## src/rtl/darkaxi_arb_if.sv

```systemverilog
// AXI4 bus bundle between darkaxi_arb (Master) and the memory-side slave (Slave).
interface AXI_BUS #(
  parameter int AW = 29,
  parameter int DW = 64,
  parameter int IW = 4
);
  logic [IW-1:0]   awid;
  logic [AW-1:0]   awaddr;
  logic [7:0]      awlen;
  logic [2:0]      awsize;
  logic [1:0]      awburst;
  logic            awlock;
  logic [3:0]      awcache;
  logic [2:0]      awprot;
  logic [3:0]      awqos;
  logic            awvalid;
  logic            awready;
  logic [DW-1:0]   wdata;
  logic [DW/8-1:0] wstrb;
  logic            wlast;
  logic            wvalid;
  logic            wready;
  logic [IW-1:0]   bid;
  logic [1:0]      bresp;
  logic            bvalid;
  logic            bready;
  logic [IW-1:0]   arid;
  logic [AW-1:0]   araddr;
  logic [7:0]      arlen;
  logic [2:0]      arsize;
  logic [1:0]      arburst;
  logic            arlock;
  logic [3:0]      arcache;
  logic [2:0]      arprot;
  logic [3:0]      arqos;
  logic            arvalid;
  logic            arready;
  logic [IW-1:0]   rid;
  logic [DW-1:0]   rdata;
  logic [1:0]      rresp;
  logic            rlast;
  logic            rvalid;
  logic            rready;

  modport Master (
    output awid, awaddr, awlen, awsize, awburst, awlock, awcache, awprot, awqos, awvalid,
    input  awready,
    output wdata, wstrb, wlast, wvalid,
    input  wready,
    input  bid, bresp, bvalid,
    output bready,
    output arid, araddr, arlen, arsize, arburst, arlock, arcache, arprot, arqos, arvalid,
    input  arready,
    input  rid, rdata, rresp, rlast, rvalid,
    output rready
  );

  modport Slave (
    input  awid, awaddr, awlen, awsize, awburst, awlock, awcache, awprot, awqos, awvalid,
    output awready,
    input  wdata, wstrb, wlast, wvalid,
    output wready,
    output bid, bresp, bvalid,
    input  bready,
    input  arid, araddr, arlen, arsize, arburst, arlock, arcache, arprot, arqos, arvalid,
    output arready,
    output rid, rdata, rresp, rlast, rvalid,
    input  rready
  );
endinterface

```

## src/rtl/darkaxi_arb.sv

```systemverilog
// Round-robin fetch/load-store arbiter issuing single-beat 64-bit AXI4 transfers, one at a time.
// Optional watchdog: define DARKAXI_ARB_TIMEOUT_EN to abort stalled transfers after TIMEOUT_CYCLES.
module darkaxi_arb #(
  parameter logic [3:0] ID0            = 4'h0,
  parameter logic [3:0] ID1            = 4'h1,
  parameter logic [7:0] TIMEOUT_CYCLES = 8'd255
) (
  input  logic             CLK,
  input  logic             RES,
  input  logic [1:0]       req,
  input  logic [1:0]       we,
  input  logic [1:0][28:0] addr,
  input  logic [1:0][63:0] wdata,
  input  logic [1:0][7:0]  be,
  output logic [1:0]       ack,
  output logic             err,
  output logic [63:0]      rdata,
  output logic [1:0]       gnt,
  AXI_BUS.Master           axi
);

  typedef enum logic [2:0] {IDLE, RADDR, RDATA, WREQ, WRESP, DONE} state_t;

  state_t       state_q, state_d;
  logic         own_q, own_d;
  logic         last_q, last_d;
  logic         we_q, we_d;
  logic [28:3]  addr_q, addr_d;
  logic [63:0]  wdata_q, wdata_d;
  logic [7:0]   be_q, be_d;
  logic [3:0]   id_q, id_d;
  logic         arvalid_q, arvalid_d;
  logic         awvalid_q, awvalid_d;
  logic         wvalid_q, wvalid_d;
  logic         rready_q, rready_d;
  logic         bready_q, bready_d;
  logic [1:0]   ack_q, ack_d;
  logic         err_q, err_d;
  logic [63:0]  rdata_q, rdata_d;
  logic [1:0]   gnt_q, gnt_d;
  logic         win, aw_ok, w_ok;
`ifdef DARKAXI_ARB_TIMEOUT_EN
  logic [7:0]   cnt_q, cnt_d;
`endif

  always_comb begin
    state_d   = state_q;
    own_d     = own_q;
    last_d    = last_q;
    we_d      = we_q;
    addr_d    = addr_q;
    wdata_d   = wdata_q;
    be_d      = be_q;
    id_d      = id_q;
    arvalid_d = arvalid_q;
    awvalid_d = awvalid_q;
    wvalid_d  = wvalid_q;
    rready_d  = rready_q;
    bready_d  = bready_q;
    ack_d     = 2'b00;
    err_d     = err_q;
    rdata_d   = rdata_q;
    gnt_d     = gnt_q;
    win       = 1'b0;
    aw_ok     = 1'b0;
    w_ok      = 1'b0;
    unique case (state_q)
      IDLE: begin
        if (|req) begin
          // Contention goes to whoever was not served last.
          win     = (req == 2'b11) ? ~last_q : req[1];
          own_d   = win;
          we_d    = we[win];
          addr_d  = addr[win][28:3];
          wdata_d = wdata[win];
          be_d    = be[win];
          id_d    = win ? ID1 : ID0;
          gnt_d   = win ? 2'b10 : 2'b01;
          if (we[win]) begin
            state_d   = WREQ;
            awvalid_d = 1'b1;
            wvalid_d  = 1'b1;
          end else begin
            state_d   = RADDR;
            arvalid_d = 1'b1;
          end
        end
      end
      RADDR: begin
        if (axi.arready) begin
          arvalid_d = 1'b0;
          rready_d  = 1'b1;
          state_d   = RDATA;
        end
      end
      RDATA: begin
        if (axi.rvalid) begin
          rready_d = 1'b0;
          rdata_d  = axi.rdata;
          err_d    = |axi.rresp;
          state_d  = DONE;
        end
      end
      WREQ: begin
        // A lowered valid marks that channel's handshake as already done.
        aw_ok = ~awvalid_q | axi.awready;
        w_ok  = ~wvalid_q | axi.wready;
        if (axi.awready) awvalid_d = 1'b0;
        if (axi.wready)  wvalid_d  = 1'b0;
        if (aw_ok && w_ok) begin
          bready_d = 1'b1;
          state_d  = WRESP;
        end
      end
      WRESP: begin
        if (axi.bvalid) begin
          bready_d = 1'b0;
          err_d    = |axi.bresp;
          state_d  = DONE;
        end
      end
      DONE: begin
        last_d  = own_q;
        state_d = IDLE;
      end
      default: state_d = IDLE;
    endcase

`ifdef DARKAXI_ARB_TIMEOUT_EN
    cnt_d = cnt_q;
    if (state_q inside {RADDR, RDATA, WREQ, WRESP}) begin
      cnt_d = cnt_q + 8'd1;
      if (cnt_d == TIMEOUT_CYCLES && state_d != DONE) begin
        arvalid_d = 1'b0;
        awvalid_d = 1'b0;
        wvalid_d  = 1'b0;
        rready_d  = 1'b0;
        bready_d  = 1'b0;
        err_d     = 1'b1;
        rdata_d   = 64'hDEAD_DEAD_DEAD_DEAD;
        state_d   = DONE;
      end
    end
    if (state_q == IDLE || state_d == DONE) cnt_d = 8'd0;
`else
    // No watchdog: a stalled slave holds the arbiter indefinitely.
`endif

    if (state_q != DONE && state_d == DONE) begin
      ack_d = own_q ? 2'b10 : 2'b01;
      gnt_d = 2'b00;
    end
  end

  always_ff @(posedge CLK or posedge RES) begin
    if (RES) begin
      state_q   <= IDLE;
      own_q     <= 1'b0;
      last_q    <= 1'b1;
      we_q      <= 1'b0;
      addr_q    <= '0;
      wdata_q   <= '0;
      be_q      <= '0;
      id_q      <= '0;
      arvalid_q <= 1'b0;
      awvalid_q <= 1'b0;
      wvalid_q  <= 1'b0;
      rready_q  <= 1'b0;
      bready_q  <= 1'b0;
      ack_q     <= 2'b00;
      err_q     <= 1'b0;
      rdata_q   <= '0;
      gnt_q     <= 2'b00;
`ifdef DARKAXI_ARB_TIMEOUT_EN
      cnt_q     <= 8'd0;
`endif
    end else begin
      state_q   <= state_d;
      own_q     <= own_d;
      last_q    <= last_d;
      we_q      <= we_d;
      addr_q    <= addr_d;
      wdata_q   <= wdata_d;
      be_q      <= be_d;
      id_q      <= id_d;
      arvalid_q <= arvalid_d;
      awvalid_q <= awvalid_d;
      wvalid_q  <= wvalid_d;
      rready_q  <= rready_d;
      bready_q  <= bready_d;
      ack_q     <= ack_d;
      err_q     <= err_d;
      rdata_q   <= rdata_d;
      gnt_q     <= gnt_d;
`ifdef DARKAXI_ARB_TIMEOUT_EN
      cnt_q     <= cnt_d;
`endif
    end
  end

  assign ack   = ack_q;
  assign err   = err_q;
  assign rdata = rdata_q;
  assign gnt   = gnt_q;

  assign axi.awid    = id_q;
  assign axi.awaddr  = {addr_q, 3'b000};
  assign axi.awlen   = 8'd0;
  assign axi.awsize  = 3'b011;
  assign axi.awburst = 2'b01;
  assign axi.awlock  = 1'b0;
  assign axi.awcache = 4'b0011;
  assign axi.awprot  = {~own_q, 2'b00};
  assign axi.awqos   = 4'd0;
  assign axi.awvalid = awvalid_q;
  assign axi.wdata   = wdata_q;
  assign axi.wstrb   = be_q;
  assign axi.wlast   = 1'b1;
  assign axi.wvalid  = wvalid_q;
  assign axi.bready  = bready_q;
  assign axi.arid    = id_q;
  assign axi.araddr  = {addr_q, 3'b000};
  assign axi.arlen   = 8'd0;
  assign axi.arsize  = 3'b011;
  assign axi.arburst = 2'b01;
  assign axi.arlock  = 1'b0;
  assign axi.arcache = 4'b0011;
  assign axi.arprot  = {~own_q, 2'b00};
  assign axi.arqos   = 4'd0;
  assign axi.arvalid = arvalid_q;
  assign axi.rready  = rready_q;

endmodule
```

## src/flat_wrapper.sv

```systemverilog
// flat-port wrapper written by rule: the top's interface ports become plain ports
module darkaxi_arb_flat 
#(
  parameter logic [3:0] ID0            = 4'h0,
  parameter logic [3:0] ID1            = 4'h1,
  parameter logic [7:0] TIMEOUT_CYCLES = 8'd255
)
  (CLK, RES, req, we, addr, wdata, be, ack, err, rdata, gnt, axi_awid, axi_awaddr, axi_awlen, axi_awsize, axi_awburst, axi_awlock, axi_awcache, axi_awprot, axi_awqos, axi_awvalid, axi_awready, axi_wdata, axi_wstrb, axi_wlast, axi_wvalid, axi_wready, axi_bid, axi_bresp, axi_bvalid, axi_bready, axi_arid, axi_araddr, axi_arlen, axi_arsize, axi_arburst, axi_arlock, axi_arcache, axi_arprot, axi_arqos, axi_arvalid, axi_arready, axi_rid, axi_rdata, axi_rresp, axi_rlast, axi_rvalid, axi_rready);
  AXI_BUS axi_i ();
  input  logic CLK;
  input  logic RES;
  input  logic [1:0] req;
  input  logic [1:0] we;
  input  logic [1:0][28:0] addr;
  input  logic [1:0][63:0] wdata;
  input  logic [1:0][7:0] be;
  output logic [1:0] ack;
  output logic err;
  output logic [63:0] rdata;
  output logic [1:0] gnt;
  output wire logic [$bits(axi_i.awid)-1:0] axi_awid;
  output wire logic [$bits(axi_i.awaddr)-1:0] axi_awaddr;
  output wire logic [$bits(axi_i.awlen)-1:0] axi_awlen;
  output wire logic [$bits(axi_i.awsize)-1:0] axi_awsize;
  output wire logic [$bits(axi_i.awburst)-1:0] axi_awburst;
  output wire logic [$bits(axi_i.awlock)-1:0] axi_awlock;
  output wire logic [$bits(axi_i.awcache)-1:0] axi_awcache;
  output wire logic [$bits(axi_i.awprot)-1:0] axi_awprot;
  output wire logic [$bits(axi_i.awqos)-1:0] axi_awqos;
  output wire logic [$bits(axi_i.awvalid)-1:0] axi_awvalid;
  input wire logic [$bits(axi_i.awready)-1:0] axi_awready;
  output wire logic [$bits(axi_i.wdata)-1:0] axi_wdata;
  output wire logic [$bits(axi_i.wstrb)-1:0] axi_wstrb;
  output wire logic [$bits(axi_i.wlast)-1:0] axi_wlast;
  output wire logic [$bits(axi_i.wvalid)-1:0] axi_wvalid;
  input wire logic [$bits(axi_i.wready)-1:0] axi_wready;
  input wire logic [$bits(axi_i.bid)-1:0] axi_bid;
  input wire logic [$bits(axi_i.bresp)-1:0] axi_bresp;
  input wire logic [$bits(axi_i.bvalid)-1:0] axi_bvalid;
  output wire logic [$bits(axi_i.bready)-1:0] axi_bready;
  output wire logic [$bits(axi_i.arid)-1:0] axi_arid;
  output wire logic [$bits(axi_i.araddr)-1:0] axi_araddr;
  output wire logic [$bits(axi_i.arlen)-1:0] axi_arlen;
  output wire logic [$bits(axi_i.arsize)-1:0] axi_arsize;
  output wire logic [$bits(axi_i.arburst)-1:0] axi_arburst;
  output wire logic [$bits(axi_i.arlock)-1:0] axi_arlock;
  output wire logic [$bits(axi_i.arcache)-1:0] axi_arcache;
  output wire logic [$bits(axi_i.arprot)-1:0] axi_arprot;
  output wire logic [$bits(axi_i.arqos)-1:0] axi_arqos;
  output wire logic [$bits(axi_i.arvalid)-1:0] axi_arvalid;
  input wire logic [$bits(axi_i.arready)-1:0] axi_arready;
  input wire logic [$bits(axi_i.rid)-1:0] axi_rid;
  input wire logic [$bits(axi_i.rdata)-1:0] axi_rdata;
  input wire logic [$bits(axi_i.rresp)-1:0] axi_rresp;
  input wire logic [$bits(axi_i.rlast)-1:0] axi_rlast;
  input wire logic [$bits(axi_i.rvalid)-1:0] axi_rvalid;
  output wire logic [$bits(axi_i.rready)-1:0] axi_rready;
  assign axi_awid = axi_i.awid;
  assign axi_awaddr = axi_i.awaddr;
  assign axi_awlen = axi_i.awlen;
  assign axi_awsize = axi_i.awsize;
  assign axi_awburst = axi_i.awburst;
  assign axi_awlock = axi_i.awlock;
  assign axi_awcache = axi_i.awcache;
  assign axi_awprot = axi_i.awprot;
  assign axi_awqos = axi_i.awqos;
  assign axi_awvalid = axi_i.awvalid;
  assign axi_i.awready = axi_awready;
  assign axi_wdata = axi_i.wdata;
  assign axi_wstrb = axi_i.wstrb;
  assign axi_wlast = axi_i.wlast;
  assign axi_wvalid = axi_i.wvalid;
  assign axi_i.wready = axi_wready;
  assign axi_i.bid = axi_bid;
  assign axi_i.bresp = axi_bresp;
  assign axi_i.bvalid = axi_bvalid;
  assign axi_bready = axi_i.bready;
  assign axi_arid = axi_i.arid;
  assign axi_araddr = axi_i.araddr;
  assign axi_arlen = axi_i.arlen;
  assign axi_arsize = axi_i.arsize;
  assign axi_arburst = axi_i.arburst;
  assign axi_arlock = axi_i.arlock;
  assign axi_arcache = axi_i.arcache;
  assign axi_arprot = axi_i.arprot;
  assign axi_arqos = axi_i.arqos;
  assign axi_arvalid = axi_i.arvalid;
  assign axi_i.arready = axi_arready;
  assign axi_i.rid = axi_rid;
  assign axi_i.rdata = axi_rdata;
  assign axi_i.rresp = axi_rresp;
  assign axi_i.rlast = axi_rlast;
  assign axi_i.rvalid = axi_rvalid;
  assign axi_rready = axi_i.rready;
  darkaxi_arb #(.ID0(ID0), .ID1(ID1), .TIMEOUT_CYCLES(TIMEOUT_CYCLES)) u_core (.CLK(CLK), .RES(RES), .req(req), .we(we), .addr(addr), .wdata(wdata), .be(be), .ack(ack), .err(err), .rdata(rdata), .gnt(gnt), .axi(axi_i));
endmodule
```

## config.mk

```make
export PLATFORM = ihp-sg13g2
export DESIGN_NAME = darkaxi_arb_flat
export DESIGN_NICKNAME = d
export VERILOG_FILES = /design/src/rtl/darkaxi_arb_if.sv /design/src/rtl/darkaxi_arb.sv /design/src/flat_wrapper.sv
export SDC_FILE = /design/constraint.sdc
export NUM_CORES = 1
export LEC_CHECK = 0
export ABC_AREA = 1
export ABC_CLOCK_PERIOD_IN_PS = 3600
export BUFFER_PORTS_ARGS = -buffer_cell sg13g2_buf_2
export CAP_MARGIN = 5
export CORE_MARGIN = 24
export CORE_UTILIZATION = 41
export DETAILED_ROUTE_END_ITERATION = 10
export PLACE_DENSITY = 0.78
export SYNTH_ARGS = -nofsm -noshare
export SYNTH_HDL_FRONTEND = slang
export SYNTH_SLANG_ARGS = --single-unit
```

## constraint.sdc

```tcl
create_clock -name CLK -period 3.6 [get_ports CLK]
set_input_delay 0.18 -clock CLK [delete_from_list [all_inputs] [get_ports CLK]]
set_output_delay 0.18 -clock CLK [all_outputs]
set_load 0.005 [all_outputs]
```

==> impl_metrics.toml, run 1 <==
[outcome]
outcome = "finished with violations"
violations = "fanout limit"

[route]
ant_nets = 0
wire_per_inst_um = 35.74
first_iter_violations = 773
drc = 0
wl_metal4_mm = 3.137
drt_pass1_iterations = 5
vias = 9136
wl_metal2_mm = 31.88
wirelength_mm = 56.41
routed.top_layer = "Metal4"
dr_wl_metal3_mm = 21.39
vias_per_cell = 5.790

[sta]
rsz0062_at_grt = "no"
setup_viol = 0
finalClockSkew_ns = 0.01053
fmax_mhz = 467.6
worst_pin_slew_ns = 0.4160
fin_ws_ns = 1.462
post-route-period-util_pct = 59.40
drv_fanout = 1
fin_setup_tns_ns = 0
slew_violations = 0
min_period_ns = 2.138
hold_violations = 0
slew_headroom_pct = 83.41

[worst_setup_path]
critPathLaunchType = "register"
cp_data_required_time_ns = 3.84
path_class = "reg -> reg"
cp.arrival_ns = 2.38
path_cells = "nor2_2 > nand2_2 > a21oi_2 > inv_2 > buf_1 > buf_1 > buf_1 > buf_1 > a21oi_2 > a22oi_1 > dlygate4sd3_1"
crit_path_frequent_cell = "buf_1"
endpoint_kind = "register"
worst-path-max-fanout = 8
crit_slowest_cell = "dlygate4sd3_1"
slowest_delay_ns = 0.41

[cts]
cts_setup_buffers = 0
clk_pin_slew_ns = 0.03
clock_path_buffers = 3
cts_resized = 0
numCtsBuffers = 49
htree_levels = 5
cts.sinks = 177
cts_tree = "built"
clk_latency_ns = 0.37
root_buffer = "buf_8"
ctsHoldBuffers = 159

[grt]
antenna_found_initial = 0
grtUsageTotal_pct = 12.32
grt_max_degree = 17
grt_pass1_wl_mm = 78.35
grt_pass1_vias = 9055
gr-total-overflow = 0

[worst_hold_path]
hold_class = "in -> reg"

[die]
fp.dieArea_sq_um = 57670
taps = 0
die_x_um = 240.1
core.rowCount = 50
core_sq_um = 36290
ios = 553
initial_core_util_pct = 41.71
die_height_um = 240.1

[layout]
layout.cells.non_filler = 1578
most-common-layout-cells = "buf_2 (477), dfrbpq_1 (177), dlygate4sd3_1 (170)"
syn_to_final_growth_pct = 55.54
finalNetCount = 1855
num-fill-cells = 1623
layout-drive-gt1-share_pct = 34.60
final_common_cell = "buf_2"
diodes = 0

[synthesis]
netlist_area_sq_um = 15140
synth_compound_area_share_pct = 14.12
yosysWarnings = 1
synth_seq_cells = 177
synth.avg_cell_area_sq_um = 17.79
synthXorXnorAreaFrac_pct = 0
synth_mux_area_share_pct = 7.793
synth_cells = 851
synth_cell_types = 27
synth_comb_area_leader = "compound AO/OA/AOI/OAI gates"
yosysSeqAreaShare_pct = 57.30
yosys.area_share.simple_pct = 6.894

[power]
p_leak_nw = 1042
p_per_area_nw_per_um2 = 385.7
peakVddDrop_mv = 5.235
power.total_w = 0.009082

[job]
cap_violations = 0

[place]
port_buffers = 476
placed_cells = 1344
dp_slack_ns = 1.875
hpwlAfterDp_mm = 40.53
place_congestion = 0.6239
worst paths after layout:
check | end | start | cells after the start | slack (ns)
hold / removal | u_core.addr_q[20] | addr[20] | 3 | 0.02
setup / recovery | u_core.addr_q[22] | u_core.state_q[2] | 11 | 1.46
hold reg to reg | u_core.last_q | u_core.last_q | 2 | 0.29
setup reg to reg | u_core.addr_q[22] | u_core.state_q[2] | 11 | 1.46
min in group asynchronous | u_core.rdata[56] | RES | 2 | 0.17
max in group asynchronous | u_core.rdata[22] | RES | 6 | 2.43
cell usage after synthesis, drive strengths merged:
library cell | count | area (sq um)
a21o | 1 | 12.70
a21oi | 102 | 985.2
a22oi | 100 | 1085
buf | 141 | 1421
dfrbpq | 177 | 8671
inv | 121 | 667.7
mux2 | 65 | 1179
nand2 | 113 | 827.4
nand2b | 1 | 9.072
nand3 | 6 | 54.43
nand3b | 2 | 25.40
nand4 | 2 | 21.77
nor2 | 7 | 58.06
nor2b | 1 | 9.072
nor3 | 3 | 27.22
nor4 | 1 | 10.89
o21ai | 6 | 54.43
tiehi | 1 | 7.258
tielo | 1 | 7.258
report_power, final:
part | internal, W | switching, W
clock | 0.00133 | 0.000683
combinational | 0.00136 | 0.00133
sequential | 0.00398 | 0.000398
area by class of cell:
type | instances | area [sq um] | share of cell area (%)
Clock buffer | 49 | 1504 | 6.388
Multi-Input combinational cell | 410 | 4364 | 18.53
Tie cell | 61 | 442.7 | 1.880
Inverter | 121 | 667.7 | 2.836
Timing Repair Buffer | 745 | 7815 | 33.19
Sequential cell | 177 | 8671 | 36.83
Clock inverter | 15 | 81.65 | 0.3468
critical path: cells and delay by family (launching register included):
family | cells | cell delay (ns)
buffers and inverters | 6 | 1.31
flip-flops | 1 | 0.22
AO/OA/AOI/OAI | 3 | 0.29
AND/OR/NAND/NOR | 2 | 0.20
stage by stage:
stage / hold WS, ns / utilization [%] / area [sq um]
final: 0.02156 / 64.89 / 23550
after global routing: 0.002324 / 64.89 / 23550
after CTS: 0.0001990 / 64.39 / 23370
after detailed placement: 0.2822 / 52.86 / 19180
after global placement: 0.2791 / 52.86 / 19180
after floorplan: 0.2589 / - / 15570
kinds of logic (layout without fill, tap and decap cells):
| logic type | after synthesis | count (layout) |
|---|---|---|
| compound gates | 209 | 209 |
| buf+inv | 262 | 930 |
| flops | 177 | 177 |
| mux | 65 | 65 |
| other cells | 2 | 61 |
| simple gates | 136 | 136 |
sequential cells by signal, summed over array words and instances (netlist names), 2 cells and up:
register          cells
u_core.gnt            2
u_core.addr_q        26
u_core.ack            2
u_core.axi.wstrb      8
u_core.state_q        3
u_core.axi.wdata     64
u_core.rdata         64
layer usage:
metal | GRT usage (%) | vias up
Metal5 | 0 | -
Metal4 | 1.043 | 0
Metal3 | 16.65 | 422
Metal2 | 33.57 | 4442
Metal1 | - | 4272
Power figures use the tool's default switching activity.
==> run 2: changes to the inputs <==
--- a/config.mk
+++ b/config.mk
@@ -5,14 +5,14 @@
 export SDC_FILE = /design/constraint.sdc
 export NUM_CORES = 1
 export LEC_CHECK = 0
-export ABC_AREA = 1
-export ABC_CLOCK_PERIOD_IN_PS = 3600
+export ABC_AREA = 0
+export ABC_CLOCK_PERIOD_IN_PS = 1980
 export BUFFER_PORTS_ARGS = -buffer_cell sg13g2_buf_2
 export CAP_MARGIN = 5
 export CORE_MARGIN = 24
-export CORE_UTILIZATION = 41
+export CORE_UTILIZATION = 46
 export DETAILED_ROUTE_END_ITERATION = 10
-export PLACE_DENSITY = 0.78
+export PLACE_DENSITY = 0.83
 export SYNTH_ARGS = -nofsm -noshare
 export SYNTH_HDL_FRONTEND = slang
 export SYNTH_SLANG_ARGS = --single-unit
==> constraint.sdc (replaced) <==
create_clock -name CLK -period 1.98 [get_ports CLK]
set_input_delay 0.099 -clock CLK [delete_from_list [all_inputs] [get_ports CLK]]
set_output_delay 0.099 -clock CLK [all_outputs]
set_load 0.005 [all_outputs]
==> run 2 against run 1 <==
The flow still finishes with violations (fanout limit). Final area is 2.2% lower. Combinational power is 86% higher. Non-clock buffer count is 65 lower. Die area is 8.0% lower. Utilization is 6.3 points higher. Synthesized cell count is 25% lower. Sequential power is 84% higher. Clock power is 81% higher. Worst hold slack worse by 0.0042 ns. Via count is 18% lower. First-iteration DRC count is 39% lower.
==> impl_metrics.toml, run 2 <==
[outcome]
violations = "fanout limit"
outcome = "finished with violations"

[synthesis]
synth_cells = 636
synth_top_flop_cell = "dfrbpq_1"
yosysWarnings = 1
synth_cell_types = 28
synthTopCellsByCount = "mux2_1 (261), dfrbpq_1 (177), buf_1 (92)"
synth_area_leader_cell = "dfrbpq_1"
yosysMostFrequentCell = "mux2_1"
synth.avg_cell_area_sq_um = 24.06
synthTopCellsByArea = "dfrbpq_1 (57%), mux2_1 (31%), buf_1 (4.4%), buf_8 (2.5%), buf_2 (0.71%)"
netlist_area_sq_um = 15300
synth_seq_cells = 177
yosysTopAreaCellShare_pct = 56.66
yosysSeqAreaShare_pct = 56.66

[cts]
clk_latency_ns = 0.38
cts_setup_buffers = 0
clock_path_buffers = 3
root_buffer = "buf_8"
htree_levels = 5
clk_pin_slew_ns = 0.03
cts_tree = "built"
cts.sinks = 177
numCtsBuffers = 49

[worst_setup_path]
critPathLaunchType = "register"
endpoint_kind = "register"
cp.arrival_ns = 2.01
path_class = "reg -> reg"
reg2reg_depth = 8
worst-path-max-fanout = 8
cp_data_required_time_ns = 2.23

[place]
place_congestion = 0.6332
dp_slack_ns = 0.4884
hpwlAfterDp_mm = 37.72
placed_cells = 1130
port_buffers = 476

[sta]
post-route-period-util_pct = 88.81
worst_pin_slew_ns = 0.2599
hold-worst-slack_ns = 0.01741
drv_fanout = 1
min_period_ns = 1.758
slew_violations = 0
slew_headroom_pct = 89.64
hold_violations = 0
fmax_mhz = 568.7
setup_viol = 0
fin_ws_ns = 0.2215
finalClockSkew_ns = 0.01474
rsz0062_at_grt = "no"
fin_setup_tns_ns = 0

[layout]
num-fill-cells = 1210
most-common-layout-cells = "buf_2 (481), mux2_1 (261), dfrbpq_1 (177)"
finalNetCount = 1592
layout.cells.non_filler = 1315
diodes = 0
layout-drive-gt1-share_pct = 40.91
final_common_cell = "buf_2"
syn_to_final_growth_pct = 50.43

[route]
vias_per_cell = 5.725
wl_metal4_mm = 1.608
wl_metal2_mm = 26.82
dr_wl_metal3_mm = 24.66
wire_per_inst_um = 40.37
wirelength_mm = 53.09
first_iter_violations = 475
drc = 0
ant_nets = 0
vias = 7529
drt_pass1_iterations = 4

[die]
core_sq_um = 32320
ios = 553
fp.dieArea_sq_um = 53080
die_x_um = 230.4
die_height_um = 230.4
taps = 0
initial_core_util_pct = 47.35
core.rowCount = 47

[power]
comb_power_share_pct = 30.0
p_clk_share_pct = 21.7
p_per_area_nw_per_um2 = 725.9
peakVddDrop_mv = 9.701
switching_share_pct = 24.24
seq_power_share_pct = 48.3
p_leak_nw = 841.3
power_switching_w = 0.004051
p_int_w = 0.01266
power.total_w = 0.01671

[grt]
grtUsageTotal_pct = 12.40
grt_max_degree = 17
grt_pass1_vias = 7881
grt_pass1_wl_mm = 70.60
gr-total-overflow = 0
antenna_found_initial = 0

[worst_hold_path]
hold_path_depth = 3
hold_class = "in -> reg"

[job]
cap_violations = 0
## run 2: changes by cell type after synthesis, sizes merged, moves of 3 or more
cell,before,now
mux2,65,261
inv,121,6
nand2,113,7
a22oi,100,1
a21oi,102,5
buf,141,124
nand2b,1,7
o21ai,6,12
a21o,1,4
nand3,6,3
nor2b,1,4
nor4,1,4
## run 2: cell families (layout without fill, tap and decap cells)
logic type / after synthesis / in the layout / synth area share (%)
and+or+nand+nor: 42 / 42 / 2.561
muxes: 261 / 261 / 30.95
other: 2 / 61 / 0.09485
buffers and inverters: 130 / 750 / 8.134
AOI/OAI and AO/OA: 24 / 24 / 1.600
DFF: 177 / 177 / 56.66
## run 2: stage by stage
stage	utilization [%]	cell area [sq um]
2_1_floorplan	-	15730
3_3_place_gp	60.20	19460
3_5_place_dp	60.20	19460
4_1_cts	70.31	22730
5_1_grt	71.22	23020
6_report	71.22	23020
## run 2: cell type report
cell class | instances | area [sq um] | share of cell area [%]
tie | 61 | 442.7 | 1.923
clock inverter | 15 | 81.65 | 0.3547
clock buffer | 49 | 1504 | 6.534
sequential | 177 | 8671 | 37.67
inverter | 6 | 34.47 | 0.1498
timing repair buffer | 680 | 6913 | 30.03
multi-input combinational | 327 | 5372 | 23.34
## run 2: metal layers
layer	part of all wire, %	up-vias	global-route usage (%)
Metal1	-	3565	-
Metal2	51	3731	29.62
Metal3	46	231	20.39
Metal4	3.0	2	0.6266
Metal5	0.0075	-	0
## run 2: worst paths after layout
path                               start              endpoint  slack [ns]
max                        u_core.last_q     u_core.addr_q[14]        0.22
min reg2reg                u_core.gnt[0]         u_core.gnt[0]        0.29
min in group asynchronous            RES  u_core.axi.wdata[45]        0.18
max reg2reg                u_core.last_q     u_core.addr_q[14]        0.22
max in group asynchronous            RES      u_core.rdata[31]        1.28
min                            wdata[65]   u_core.axi.wdata[1]        0.02
## run 2: repair_timing
item | in CTS | in global routing
hold buffers | 103 | 18
endpoints found under the hold margin | 89 | 12
gates resized for setup | 0 | 0
## run 2: power by group through the flow
stage	combinational, W	clock, W	sequential (W)
6_report	0.00501	0.00363	0.00807
3_5_place_dp	0.00462	0	0.00801
3_3_place_gp	0.00457	0	0.00794
2_1_floorplan	0.00258	0	0.00790
5_1_grt	0.00533	0.00379	0.00819
4_1_cts	0.00482	0.00359	0.00798
## run 2: worst max-delay path, cell delays in order (launching register included)
cell           delay, ns
dfrbpq_1            0.20
nor2b_2             0.05
nor2_1              0.07
buf_1               0.21
buf_1               0.16
buf_1               0.23
mux2_1              0.22
dlygate4sd3_1       0.39
mux2_1              0.11
